===== config.mk =====
export PLATFORM = ihp-sg13g2
export DESIGN_NAME = pulse_rx_counter
export DESIGN_NICKNAME = d
export VERILOG_FILES = /design/src/rtl/pulse_rx_counter.sv
export SDC_FILE = /design/constraint.sdc
export NUM_CORES = 1
export LEC_CHECK = 0
export ABC_AREA = 1
export BUFFER_PORTS_ARGS = -buffer_cell sg13g2_buf_1
export CAP_MARGIN = 20
export CORE_UTILIZATION = 44
export DETAILED_ROUTE_END_ITERATION = 8
export GPL_ROUTABILITY_DRIVEN = 0
export GPL_TIMING_DRIVEN = 0
export PLACE_DENSITY_LB_ADDON = 0.2
export SLEW_MARGIN = 20
export SYNTH_ARGS = -nofsm -noshare
export SYNTH_HDL_FRONTEND = slang
export SYNTH_SLANG_ARGS = --single-unit
export TNS_END_PERCENT = 1

===== constraint.sdc =====
create_clock -name clk -period 4.8 [get_ports clk]
set_input_delay 0.96 -clock clk [delete_from_list [all_inputs] [get_ports clk]]
set_output_delay 0.96 -clock clk [all_outputs]
set_load 0.01 [all_outputs]

===== src/rtl/pulse_rx_counter.sv =====
// -----------------------------------------------------------------------------
// pulse_rx_counter
//
// Counts rising edges on an asynchronous pulse input while the gate FSM is in
// S_RUN. On request the count is snapshotted and streamed MSB byte first over a
// byte-wide req/ack handshake.
//
// Optional feature: define PULSE_RX_DEADTIME_EN to ignore edges for P_DEADTIME
// cycles after every counted edge. Without the macro every qualified edge
// counts and P_DEADTIME has no effect.
//
// Parameters
//   P_CNT_W     counter width, multiple of 8 in 8..32 (N_BYTES = P_CNT_W/8)
//   P_DEADTIME  edge lockout length in cycles (>= 1)
//
// Ports
//   clk            system clock
//   rst_n          asynchronous active-low reset
//   pulse_in       asynchronous pulse input
//   run            level, leave S_IDLE and start counting
//   clr            level, stop counting and zero the counter (wins over run)
//   rd_start       one-cycle request to snapshot and stream the count
//   cnt_byte_req   byte valid toward the consumer
//   cnt_byte_ack   consumer accepts the current byte (same cycle as req)
//   cnt_byte_data  current byte, MSB byte first, 0 while req is low
//   running        gate FSM is in S_RUN
//   saturated      counter is at its maximum (combinational)
//   rd_busy        readout in progress
// -----------------------------------------------------------------------------
module pulse_rx_counter #(
  parameter int P_CNT_W    = 32,
  parameter int P_DEADTIME = 4
) (
  input  logic       clk,
  input  logic       rst_n,
  input  logic       pulse_in,
  input  logic       run,
  input  logic       clr,
  input  logic       rd_start,
  output logic       cnt_byte_req,
  input  logic       cnt_byte_ack,
  output logic [7:0] cnt_byte_data,
  output logic       running,
  output logic       saturated,
  output logic       rd_busy
);

  localparam int N_BYTES = P_CNT_W / 8;
  localparam int IDX_W   = (N_BYTES > 1) ? $clog2(N_BYTES) : 1;
  localparam logic [IDX_W-1:0]   IDX_LAST = IDX_W'(N_BYTES - 1);
  localparam logic [P_CNT_W-1:0] CNT_MAX  = '1;

  if ((P_CNT_W % 8) != 0 || P_CNT_W < 8 || P_CNT_W > 32 || P_DEADTIME < 1) begin : g_param_check
    $error("pulse_rx_counter: unsupported P_CNT_W/P_DEADTIME");
  end

  typedef enum logic {S_IDLE = 1'b0, S_RUN = 1'b1} gate_t;
  typedef enum logic {RD_IDLE = 1'b0, RD_SEND = 1'b1} rd_t;

  // Select byte i (0 = least significant) of a counter-wide value.
  function automatic logic [7:0] byte_of(input logic [P_CNT_W-1:0] v,
                                         input logic [IDX_W-1:0]   i);
    byte_of = '0;
    for (int b = 0; b < N_BYTES; b++) begin
      if (i == IDX_W'(b)) byte_of = v[b*8 +: 8];
    end
  endfunction

  logic               s1, s2, s3;
  logic               rise;
  gate_t              state, state_nxt;
  logic               count_en;
  logic               locked;
  logic               inc;
  logic [P_CNT_W-1:0] counter;

  rd_t                rd_state, rd_nxt;
  logic [P_CNT_W-1:0] snapshot, snap_nxt;
  logic [IDX_W-1:0]   idx, idx_nxt;
  logic [7:0]         data_nxt;
  logic               req_nxt;
  logic               xfer;

  // ---- input synchronizer and edge detect ----
  always_ff @(posedge clk or negedge rst_n) begin
    if (!rst_n) begin
      s1 <= 1'b0;
      s2 <= 1'b0;
      s3 <= 1'b0;
    end else begin
      s1 <= pulse_in;
      s2 <= s1;
      s3 <= s2;
    end
  end

  assign rise = s2 & ~s3;

  // ---- gate FSM ----
  always_ff @(posedge clk or negedge rst_n) begin
    if (!rst_n) state <= S_IDLE;
    else        state <= state_nxt;
  end

  always_comb begin
    state_nxt = state;
    case (state)
      S_IDLE:  if (run && !clr) state_nxt = S_RUN;
      S_RUN:   if (clr)         state_nxt = S_IDLE;
      default: state_nxt = S_IDLE;
    endcase
  end

  always_comb begin
    running  = (state == S_RUN);
    count_en = (state == S_RUN) && !clr;
  end

  // ---- optional edge lockout ----
`ifdef PULSE_RX_DEADTIME_EN
  localparam int LOCK_W = $clog2(P_DEADTIME + 1);
  logic [LOCK_W-1:0] lock;

  assign locked = (lock != '0);

  always_ff @(posedge clk or negedge rst_n) begin
    if (!rst_n)      lock <= '0;
    else if (clr)    lock <= '0;
    else if (inc)    lock <= LOCK_W'(P_DEADTIME);
    else if (locked) lock <= lock - LOCK_W'(1);
  end
`else
  assign locked = 1'b0;
`endif

  // ---- counter ----
  assign saturated = (counter == CNT_MAX);
  assign inc       = count_en & rise & ~locked & ~saturated;

  always_ff @(posedge clk or negedge rst_n) begin
    if (!rst_n)   counter <= '0;
    else if (clr) counter <= '0;
    else if (inc) counter <= counter + P_CNT_W'(1);
  end

  // ---- readout FSM ----
  // req is high exactly while in RD_SEND, so ack alone would suffice; the
  // explicit AND keeps the transfer condition readable.
  assign xfer = cnt_byte_req & cnt_byte_ack;

  always_ff @(posedge clk or negedge rst_n) begin
    if (!rst_n) begin
      rd_state      <= RD_IDLE;
      snapshot      <= '0;
      idx           <= '0;
      cnt_byte_req  <= 1'b0;
      cnt_byte_data <= '0;
      rd_busy       <= 1'b0;
    end else begin
      rd_state      <= rd_nxt;
      snapshot      <= snap_nxt;
      idx           <= idx_nxt;
      cnt_byte_req  <= req_nxt;
      cnt_byte_data <= data_nxt;
      rd_busy       <= req_nxt;
    end
  end

  always_comb begin
    rd_nxt = rd_state;
    case (rd_state)
      RD_IDLE: if (rd_start)             rd_nxt = RD_SEND;
      RD_SEND: if (xfer && idx == '0)    rd_nxt = RD_IDLE;
      default: rd_nxt = RD_IDLE;
    endcase
  end

  // Data is registered: the byte that will be presented next cycle is chosen
  // here, so the snapshot taken on rd_start feeds the first byte directly.
  always_comb begin
    snap_nxt = snapshot;
    idx_nxt  = idx;
    data_nxt = cnt_byte_data;
    case (rd_state)
      RD_IDLE: begin
        if (rd_start) begin
          snap_nxt = counter;
          idx_nxt  = IDX_LAST;
          data_nxt = byte_of(counter, IDX_LAST);
        end
      end
      RD_SEND: begin
        if (xfer) begin
          if (idx == '0) begin
            data_nxt = '0;
          end else begin
            idx_nxt  = idx - IDX_W'(1);
            data_nxt = byte_of(snapshot, idx - IDX_W'(1));
          end
        end
      end
      default: data_nxt = '0;
    endcase
    req_nxt = (rd_nxt == RD_SEND);
  end

endmodule


===== ihp-sg13g2_excerpts/config.mk =====
# Some lines of ihp-sg13g2/config.mk
# A value set with ?= is a default, which the design's own settings replace.
export DONT_USE_CELLS += \
sg13g2_lgcp_1 \
sg13g2_sighold \
sg13g2_slgcp_1 \
sg13g2_dfrbp_2
export IO_PLACER_V ?= Metal2
export IO_PLACER_H ?= Metal3
export MIN_ROUTING_LAYER    ?= Metal2
export MAX_ROUTING_LAYER    ?= Metal5

===== ihp-sg13g2_excerpts/tech.lef =====
# Some lines of ihp-sg13g2/lef/sg13g2_tech.lef
LAYER Metal2
  TYPE ROUTING ;
  DIRECTION VERTICAL ;
  PITCH 0.48 ;
  WIDTH 0.20 ;
END Metal2
LAYER Metal3
  TYPE ROUTING ;
  DIRECTION HORIZONTAL ;
  PITCH 0.42 ;
  WIDTH 0.20 ;
END Metal3
LAYER Metal4
  TYPE ROUTING ;
  DIRECTION VERTICAL ;
  PITCH 0.48 ;
  WIDTH 0.20 ;
END Metal4
LAYER Metal5
  TYPE ROUTING ;
  DIRECTION HORIZONTAL ;
  PITCH 0.42 ;
  WIDTH 0.20 ;
END Metal5
# Some lines of ihp-sg13g2/lef/sg13g2_stdcell.lef
SITE CoreSite
  CLASS CORE ;
  SIZE 0.48 BY 3.78 ;
END CoreSite

===== ihp-sg13g2_excerpts/setRC.tcl =====
# Some lines of ihp-sg13g2/setRC.tcl
# kohm/um and pF/um, for estimates until the routed wires are extracted.
set_layer_rc -layer Metal2 -resistance 2.53519E-03 -capacitance 1.69121E-04
set_layer_rc -layer Metal3 -resistance 1.54329E-03 -capacitance 1.82832E-04
set_layer_rc -layer Metal4 -resistance 6.31424E-04 -capacitance 1.66454E-04
set_layer_rc -layer Metal5 -resistance 6.84051E-04 -capacitance 8.57431E-05
set_wire_rc -signal -resistance 2.07259E-03 -capacitance 1.73072E-04
set_wire_rc -clock -resistance 2.48603E-03 -capacitance 1.44812E-04

===== ihp-sg13g2_excerpts/cells.lib =====
/* Parts of the Liberty data used for synthesis and timing (excerpt, values as in the source). It
   holds, for a selection of cell families, the type with the most total area after synthesis (run
   1). It also covers part of the worst setup path after layout (run 1). Some of that path's arcs
   have their delay table, with only the index points near the path's slews and loads. Further
   tables are examples, with their first few index points only. Everything else is left out. */
/* ihp-sg13g2/lib/sg13g2_stdcell_typ_1p20V_25C.lib */
library (sg13g2_stdcell_typ_1p20V_25C) {
  delay_model : table_lookup;
  capacitive_load_unit (1,pf);
  leakage_power_unit : "1pW";
  time_unit : "1ns";
  voltage_unit : "1V";
  nom_temperature : 25;
  nom_voltage : 1.2;
  operating_conditions (sg13g2_stdcell_typ_1p20V_25C) {
    process : 1;
    temperature : 25;
    voltage : 1.2;
  }
  lu_table_template (TIMING_DELAY_7x7ds1) {
    variable_1 : input_net_transition;
    variable_2 : total_output_net_capacitance;
  }
  power_lut_template (passive_POWER_7x1ds1) {
    variable_1 : input_transition_time;
  }
  cell (sg13g2_buf_1) {
    area : 7.2576;
    pin (X) {
      direction : "output";
      function : "A";
      timing () {
        related_pin : "A";
        timing_sense : positive_unate;
        timing_type : combinational;
        cell_rise (TIMING_DELAY_7x7ds1) {
          index_1 ("0.0186, 0.0966, 0.174");
          index_2 ("0.001, 0.0234");
          values ( \
            "0.0497009, 0.115315", \
            "0.0829743, 0.149228", \
            "0.103788, 0.170779" \
          );
        }
        cell_fall (TIMING_DELAY_7x7ds1) {
          index_1 ("0.0186, 0.0966, 0.174");
          index_2 ("0.001, 0.0234, 0.039, 0.0648");
          values ( \
            "0.0526983, 0.107891, 0.142774, 0.200168", \
            "0.0854813, 0.142136, 0.177085, 0.234525", \
            "0.105421, 0.163464, 0.198522, 0.256115" \
          );
        }
      }
    }
    pin (A) {
      direction : "input";
      capacitance : 0.00226339;
    }
  }
  cell (sg13g2_dfrbpq_1) {
    area : 48.9888;
    cell_leakage_power : 510.516;
    pin (Q) {
      direction : "output";
      function : "IQ";
      timing () {
        related_pin : "CLK";
        timing_sense : non_unate;
        timing_type : rising_edge;
        cell_rise (TIMING_DELAY_7x7ds1) {
          index_1 ("0.0186, 0.0966");
          index_2 ("0.0234, 0.039, 0.0648");
          values ( \
            "0.221556, 0.264872, 0.336742", \
            "0.259702, 0.303134, 0.374646" \
          );
        }
      }
    }
    pin (CLK) {
      direction : "input";
      capacitance : 0.00276968;
      internal_power () {
        rise_power (passive_POWER_7x1ds1) {
          index_1 ("0.0186, 0.0966");
          values ( \
            "0.0110468, 0.0106605" \
          );
        }
      }
    }
    pin (D) {
      direction : "input";
      capacitance : 0.00141962;
    }
    pin (RESET_B) {
      direction : "input";
      capacitance : 0.00508666;
    }
    ff (IQ,IQN) {
      clear : "RESET_B'";
      clocked_on : "CLK";
      next_state : "D";
    }
  }
  cell (sg13g2_inv_1) {
    area : 5.4432;
    pin (Y) {
      direction : "output";
      function : "!(A)";
      timing () {
        related_pin : "A";
        timing_sense : negative_unate;
        timing_type : combinational;
        cell_rise (TIMING_DELAY_7x7ds1) {
          index_1 ("0.0966, 0.174");
          index_2 ("0.001, 0.0234, 0.039");
          values ( \
            "0.0398334, 0.127379, 0.172342", \
            "0.0494593, 0.16103, 0.211237" \
          );
        }
      }
    }
    pin (A) {
      direction : "input";
      capacitance : 0.00286745;
    }
  }
  cell (sg13g2_nand2_1) {
    area : 7.2576;
    cell_leakage_power : 81.2456;
    pin (Y) {
      direction : "output";
      function : "!(A*B)";
    }
    pin (A) {
      direction : "input";
      capacitance : 0.00288593;
    }
    pin (B) {
      direction : "input";
      capacitance : 0.00297812;
    }
  }
  cell (sg13g2_nand2_2) {
    area : 10.8864;
    pin (Y) {
      direction : "output";
      function : "!(A*B)";
      timing () {
        related_pin : "B";
        timing_sense : negative_unate;
        timing_type : combinational;
        cell_fall (TIMING_DELAY_7x7ds1) {
          index_1 ("0.0186, 0.0966, 0.174");
          index_2 ("0.001, 0.0468");
          values ( \
            "0.0335398, 0.133185", \
            "0.0573555, 0.170153", \
            "0.0707263, 0.201703" \
          );
        }
      }
    }
    pin (A) {
      direction : "input";
      capacitance : 0.00559162;
    }
    pin (B) {
      direction : "input";
      capacitance : 0.00571313;
    }
  }
  cell (sg13g2_nand4_1) {
    area : 10.8864;
    pin (Y) {
      direction : "output";
      function : "!(A*B*C*D)";
      timing () {
        related_pin : "A";
        timing_sense : negative_unate;
        timing_type : combinational;
        cell_fall (TIMING_DELAY_7x7ds1) {
          index_1 ("0.0966, 0.174, 0.3294");
          index_2 ("0.001, 0.0234, 0.039");
          values ( \
            "0.0832838, 0.269501, 0.392465", \
            "0.101703, 0.302745, 0.426483", \
            "0.128065, 0.362824, 0.492718" \
          );
        }
      }
    }
    pin (A) {
      direction : "input";
      capacitance : 0.00287103;
    }
    pin (B) {
      direction : "input";
      capacitance : 0.00301034;
    }
    pin (C) {
      direction : "input";
      capacitance : 0.00302907;
    }
    pin (D) {
      direction : "input";
      capacitance : 0.00299934;
    }
  }
  cell (sg13g2_nor2_1) {
    area : 7.2576;
    cell_leakage_power : 82.9235;
    pin (Y) {
      direction : "output";
      function : "!(A+B)";
    }
    pin (A) {
      direction : "input";
      capacitance : 0.00304068;
    }
    pin (B) {
      direction : "input";
      capacitance : 0.00291906;
    }
  }
  cell (sg13g2_nor3_2) {
    area : 16.3296;
    pin (Y) {
      direction : "output";
      function : "!(A+B+C)";
      timing () {
        related_pin : "C";
        timing_sense : negative_unate;
        timing_type : combinational;
        cell_rise (TIMING_DELAY_7x7ds1) {
          index_1 ("0.0186, 0.0966, 0.174, 0.3294, 0.6408, 1.263");
          index_2 ("0.001, 0.0468");
          values ( \
            "0.0462979, 0.253526", \
            "0.0695274, 0.282839", \
            "0.0837911, 0.313448", \
            "0.103388, 0.372808", \
            "0.131708, 0.469908", \
            "0.171893, 0.606864" \
          );
        }
      }
    }
    pin (A) {
      direction : "input";
      capacitance : 0.00575969;
    }
    pin (B) {
      direction : "input";
      capacitance : 0.0057518;
    }
    pin (C) {
      direction : "input";
      capacitance : 0.00557185;
    }
  }
}

# Cells and area after synthesis (run 1), for the excerpt's cell types
# synth_cell_usage
lib_cell	count	total_area_um2
dfrbpq_1	71	3478.2
nand2_1	65	471.7
nor2_1	54	391.9
inv_1	43	234.1
nand4_1	14	152.4
buf_1	16	116.1
nor3_2	5	81.6
nand2_2	2	21.8
other types (11)	144	1447.5
total	414	6395.3

# Slew, load and delay along the final worst setup path (run 1)
# Extracted parasitics: loads include the wires, and delays are computed at the effective capacitance, not at the whole load.
# layout_launch
path_type	register to output
launch_clock_arrival_ns	0.3331
# layout_arcs
lib_cell	pins	edges	input_wire_delay_ns	in_slew_ns	fanout	output_load_pF	arc_delay_ns
dfrbpq_1	CLK to Q	rise to rise	0.0000	0.0326	4	0.0312	0.2497
nand2_2	B to Y	rise to fall	0.0010	0.1323	3	0.0134	0.0962
nor3_2	C to Y	fall to rise	0.0001	0.0609	4	0.0206	0.1488
nand4_1	A to Y	rise to fall	0.0003	0.1613	3	0.0144	0.2177
nor3_2	C to Y	fall to rise	0.0001	0.1999	4	0.0189	0.1792
nand4_1	A to Y	rise to fall	0.0003	0.1680	3	0.0198	0.2673
nor3_2	C to Y	fall to rise	0.0005	0.2551	4	0.0170	0.1812
nand4_1	A to Y	rise to fall	0.0002	0.1648	3	0.0142	0.2173
nor3_2	C to Y	fall to rise	0.0001	0.1985	5	0.0232	0.2012
nand4_1	A to Y	rise to fall	0.0004	0.1929	6	0.0386	0.4309
nor3_2	C to Y	fall to rise	0.0008	0.4444	5	0.0286	0.2913
nand4_1	A to Y	rise to fall	0.0005	0.2663	2	0.0082	0.1880
buf_1	A to X	fall to fall	0.0001	0.1546	3	0.0131	0.1315
buf_1	A to X	fall to fall	0.0001	0.0519	8	0.0363	0.1512
inv_1	A to Y	fall to rise	0.0003	0.1176	1	0.0039	0.0544
buf_1	A to X	rise to rise	0.0000	0.0419	1	0.0119	0.0916
# layout_capture
arrival_ns	3.4356
t_required_ns	3.8400
setup_slack_ns	0.4044

==> flow_summary.ini, run 1 <==
[worst_hold_path]
hp-class = reg2reg

[sta]
slew_headroom_pct = 82.3
setup_viol_count_final = 0
worst_slew_pin_slew_ns = 0.444
fanout_violations = 1
fin_crit_sh_pct = 91.6
fin_skew_ns = 0.00787
grt_setup_unrepaired = no
hold_violations = 0
fin_tns_setup_ns = 0
max_freq_mhz = 228
finalCriticalPeriod_ns = 4.40
hold-worst-slack_ns = 0.195
maxSlewViolCount = 0

[clock_network]
cts_tree = done
cts_buffers = 17
holdBufCountCts = 0
cts_setup_buffers = 0
post_cts_resized = 0
clock_latency_ns = 0.34
cts.sinks = 71
clockRootBuffer = buf_4
clock_path_buffers = 2
htreeDepth = 4
clk_pin_slew_worst_paths_ns = 0.03

[critical_path]
worstSetupPathType = reg2out
start_kind = flip-flop
crit_path_max_incr_delay_ns = 0.43
path_buf_inv = 4
crit_family = simple AND/OR/NAND/NOR gates
worstPathCellList = nand2_2 -> nor3_2 -> nand4_1 -> nor3_2 -> nand4_1 -> nor3_2 -> nand4_1 -> nor3_2 -> nand4_1 -> nor3_2 -> nand4_1 -> buf_1 -> buf_1 -> inv_1 -> buf_1
worstPathRequired_ns = 3.84
crit_path_end_kind = output pin
cp_slowest_cell = nand4_1
critPathMaxFanout = 8
crit_arrival_ns = 3.44

[layout]
nets = 491
final_util_pct = 51.3
layout-drive-gt1-share_pct = 5.91
num_antenna_cells = 0
layout_commonest_cell = dfrbpq_1
layout_common_cells = dfrbpq_1 (71), buf_1 (67), nand2_1 (65)
syn_to_final_growth_pct = 12.7

[global_route]
grt_pass1_vias = 3250
grt_pass1_wl_um = 20300
antenna_found_initial = 0
grt_max_degree = 17
grt_usage_pct = 7.47
gr-total-overflow = 0

[floorplan]
dieArea_sq_um = 24200
rows = 31
fp.dieH_um = 156
io_pins = 19
coreArea_sq_um = 14100
nWellTaps = 0
start_util_pct = 45.5
fp.dieW_um = 156

[job]
maxCapViolations = 0

[logic_synthesis]
synth.cell_area_sq_um = 6400
ys_seq_area_share_pct = 54.4
syn_avg_cell_area_sq_um = 15.4
ys_types = 19
synth_cells = 414
syn-num-nets = 421
ys_warn_count = 1
ys_seq_elements = 71

[pwr]
p_leak_uw = 0.455
powerDensity_nw_per_um2 = 235
finalPower_uw = 1690
max-vdd-ir-drop_mv = 4.45

[route]
finalWirelength_um = 12400
drt_iter0_drc = 201
vias = 3091
detail-route-antenna-nets = 0
firstDrtPassIters = 4
viasPerCell = 6.30
wl_per_cell_um = 25.3
drc_errors = 0

[placed_design]
portBuffers = 17
dp_hpwl_um = 9570

[outcome]
status = finished with violations
failed_checks = max-fanout violations
-- worst reg2reg max path: stages (launching register included) --
cell	delay, ns
dfrbpq_1	0.25
nand2_2	0.10
nor3_2	0.15
nand4_1	0.22
nor3_2	0.18
nand4_1	0.27
nor3_2	0.18
nand4_1	0.22
nor3_2	0.20
nand4_1	0.43
nor3_2	0.29
nand4_1	0.19
nand2_1	0.18
buf_2	0.14
buf_1	0.18
nand3_1	0.12
nand2_1	0.05
-- registers in the layout (all words and copies together), names as in the netlist --
register       cells
snapshot          24
running            1
counter           32
s1                 1
s3                 1
cnt_byte_data      8
idx                2
s2                 1
rd_state           1
-- kinds of logic (layout without fill, tap and decap cells) --
logic type	Yosys count	after routing	synth area share [%]
AND/OR/NAND/NOR	201	201	26.2
flip-flops	71	71	54.4
AO/OA/AOI/OAI	65	65	9.87
buffers and inverters	64	141	6.18
multiplexers	8	8	2.27
XOR/XNOR	5	5	1.13
-- routing by layer --
layer,up-vias,GRT usage (%),routed length (um)
Metal5,-,0,0
Metal4,0,0,468
Metal3,76,12.5,5950
Metal2,1428,18.0,6010
Metal1,1587,-,-
-- path summary, 6_finish.rpt --
check                           slack, ns                   start  depth (start not counted)                       end
worst max register to register       1.34  counter[0]$_DFFE_PN0P_                         16   counter[20]$_DFFE_PN0P_
worst min register to register       0.19            s1$_DFF_PN0_                          0              s2$_DFF_PN0_
max in group asynchronous            3.10                   rst_n                          5   snapshot[3]$_DFFE_PN0P_
min in group asynchronous            1.10                   rst_n                          3  snapshot[13]$_DFFE_PN0P_
worst min-delay path                 0.19            s1$_DFF_PN0_                          0              s2$_DFF_PN0_
worst max-delay path                 0.40  counter[0]$_DFFE_PN0P_                         15                 saturated
-- Yosys cell counts --
master    number  area (sq um)
nand2b_1       1          9.07
buf_2          5          45.4
nor3_2         5          81.6
nand2_1       65           472
a21oi_1       41           372
mux2_1         8           145
buf_1         16           116
a22oi_1       11           119
nor2_1        54           392
nand4_1       14           152
a21o_1         6          76.2
nand3_1       33           299
nor3_1        25           227
dfrbpq_1      71          3480
o21ai_1        7          63.5
xnor2_1        5          72.6
nand2_2        2          21.8
inv_1         43           234
nor2b_1        2          18.1
-- report_power, final --
part           switching, uW  internal, uW
combinational            157           102
clock                    168           257
sequential              46.4           964
-- cell type report --
class / instances / area, sq um
fillers: 836 / 6850
inverters: 43 / 234
repair buffers: 51 / 370
clock buffers: 17 / 392
multi-input cells: 279 / 2520
flip-flops and latches: 71 / 3480
clock inverters: 9 / 49.0
plain buffers: 21 / 161
-- stage by stage --
| step | setup slack, ns | instances | instance area [sq um] |
|---|---|---|---|
| floorplan | 1.68 | 414 | 6400 |
| global placement | 0.930 | 431 | 6520 |
| detailed placement | 0.808 | 465 | 6770 |
| CTS | 0.414 | 491 | 7210 |
| global route | 0.0437 | 491 | 7210 |
| finish | 0.404 | 491 | 7210 |
Note: power is estimated with default switching activity, not from simulation.
==> inputs of run 2 (changes only) <==
==> constraint.sdc (replaced) <==
create_clock -name clk -period 4.4 [get_ports clk]
set_input_delay 0.88 -clock clk [delete_from_list [all_inputs] [get_ports clk]]
set_output_delay 0.88 -clock clk [all_outputs]
set_load 0.01 [all_outputs]
==> run 2 against run 1 <==
Net effect: the flow still finishes with violations (max-fanout violations); worst hold slack about the same; critical path depth up 1; routed wire length about the same; final cell count up 0.41%; clock-buffer cell count unchanged; combinational power up 8.5%; non-clock buffer count up 2; clock power up 8.9%; total power up 9.0%; sequential share of layout area down 0.11 points; critical path type unchanged; critical endpoint unchanged; highest routed layer is now Metal5.
==> flow_summary.ini, run 2 (synthesis gave the netlist of run 1 again) <==
[floorplan]
nWellTaps = 0
io_pins = 19
coreArea_sq_um = 14100
start_util_pct = 45.5
dieArea_sq_um = 24200
rows = 31
fp.dieH_um = 156
fp.dieW_um = 156

[sta]
worst_slew_pin_slew_ns = 0.332
hold_violations = 0
max_freq_mhz = 248
fin_crit_sh_pct = 91.5
setup_viol_count_final = 0
fin_tns_setup_ns = 0
finalCriticalPeriod_ns = 4.02
fin_skew_ns = 0.00881
fanout_violations = 1
slew_headroom_pct = 86.8
setup_slack_ns = 0.375
maxSlewViolCount = 0
grt_setup_unrepaired = no

[critical_path]
rr_startpoint = counter[0]$_DFFE_PN0P_
crit_path_max_incr_delay_ns = 0.27
crit_arrival_ns = 3.14
start_kind = flip-flop
critPathMaxFanout = 8
crit_path_end_kind = output pin
rr_worst_depth = 17
regToRegSetupSlack_ns = 1.25
worstSetupPathType = reg2out
worstPathRequired_ns = 3.52
r2r-end = counter[30]$_DFFE_PN0P_
cp_slowest_cell = nand4_1
worstPathCellList = nand2_2 -> nor3_2 -> nand4_1 -> nor3_2 -> nand4_1 -> nor3_2 -> nand4_1 -> nor3_2 -> nand4_1 -> buf_2 -> nor3_2 -> nand4_1 -> buf_1 -> buf_1 -> inv_1 -> buf_1

[clock_network]
holdBufCountCts = 0
clk_pin_slew_worst_paths_ns = 0.03
post_cts_resized = 0
cts.sinks = 71
clockRootBuffer = buf_4
clock_path_buffers = 2
cts_tree = done
cts_buffers = 17
htreeDepth = 4
clock_latency_ns = 0.34

[route]
wl_metal2_um = 5790
finalWirelength_um = 12400
detail-route-antenna-nets = 0
drt_iter0_drc = 208
metal3_length_um = 5930
drc_errors = 0
wl_per_cell_um = 25.2
firstDrtPassIters = 4
dr_wl_metal4_um = 665
vias = 3087
viasPerCell = 6.26

[layout]
layout_commonest_cell = dfrbpq_1
largest_register_ffs = 32
top_register = counter
multi_input_area_sq_um = 2520
layout_common_cells = dfrbpq_1 (71), buf_1 (68), nand2_1 (65)
layout-drive-gt1-share_pct = 6.09
nets = 493
register_area_sq_um = 3480
syn_to_final_growth_pct = 12.9
stdcell_area_sq_um = 7220
fillers = 837
num_antenna_cells = 0
top_regs = counter: 32 flops, snapshot: 24 flops, cnt_byte_data: 8 flops

[pwr]
finalPower_uw = 1850
p_leak_uw = 0.454
powerDensity_nw_per_um2 = 256
max-vdd-ir-drop_mv = 4.84

[global_route]
grt_max_degree = 17
grt_usage_pct = 7.47
grt_pass1_vias = 3250
antenna_found_initial = 0
gr-total-overflow = 0
grt_pass1_wl_um = 20300
grt.busiest_layer = Metal2
use_metal4_pct = 0
use_metal3_pct = 12.5
grtUsagemetal2_pct = 18.0

[worst_hold_path]
hold_depth = 0
whs_endpoint = s2$_DFF_PN0_
hold_start = s1$_DFF_PN0_
hp-class = reg2reg

[placed_design]
place_ws_ns = 0.488
dp_hpwl_um = 9570
portBuffers = 17
dpl_cell_area_sq_um = 6770

[job]
maxCapViolations = 0

[outcome]
failed_checks = max-fanout violations
status = finished with violations
[run 2: cell count changes in the layout (fill, tap and decap cells not counted)]
cell,previous run,this run
buf_1,67,68
buf_2,5,6
[run 2: worst max-delay path by stage]
stage	endpoint	start	slack, ns	cells after the start
after floorplan	saturated	counter[0]$_DFFE_PN0P_	1.36	13
after global placement	saturated	counter[0]$_DFFE_PN0P_	0.61	14
after detailed placement	saturated	counter[0]$_DFFE_PN0P_	0.49	15
after CTS	saturated	counter[0]$_DFFE_PN0P_	0.09	15
after global routing	saturated	counter[0]$_DFFE_PN0P_	0.04	16
final	saturated	counter[0]$_DFFE_PN0P_	0.38	16
[run 2: report_power, final]
group / internal [uW] / switching (uW)
clock network: 280 / 182
registers: 1050 / 50.5
logic: 111 / 170
total: 1440 / 403
[run 2: critical path, delay by kind of cell (launching register included)]
kind | cells | cell delay (ns)
buffers and inverters | 5 | 0.54
AND/OR/NAND/NOR | 11 | 2.03
flip-flops | 1 | 0.25
[run 2: stage by stage]
| stage | std cells | hold slack, ns | util, % |
|---|---|---|---|
| after floorplan | 414 | 0.184 | - |
| after global placement | 431 | 0.185 | 46.4 |
| after detailed placement | 465 | 0.187 | 48.1 |
| after CTS | 491 | 0.196 | 51.3 |
| after global routing | 493 | 0.204 | 51.4 |
| final | 493 | 0.195 | 51.4 |
[run 2: layer usage]
layer,up-vias,part of all wire (%)
Metal5,-,0.31
Metal4,3,5.4
Metal1,1594,-
Metal2,1403,47
Metal3,87,48
[run 2: repair_timing]
| item | in CTS | in global routing |
|---|---|---|
| setup endpoints to repair | 0 | 1 |
| hold endpoints to repair | 0 | 0 |
| setup buffers | 0 | 2 |
[run 2: layout make-up]
class | instances | share of cell area (%)
Buffer | 21 | 2.24
Sequential cell | 71 | 48.2
Inverter | 43 | 3.24
Clock buffer | 17 | 5.43
Clock inverter | 9 | 0.678
Multi-Input combinational cell | 279 | 34.9
Timing Repair Buffer | 53 | 5.35
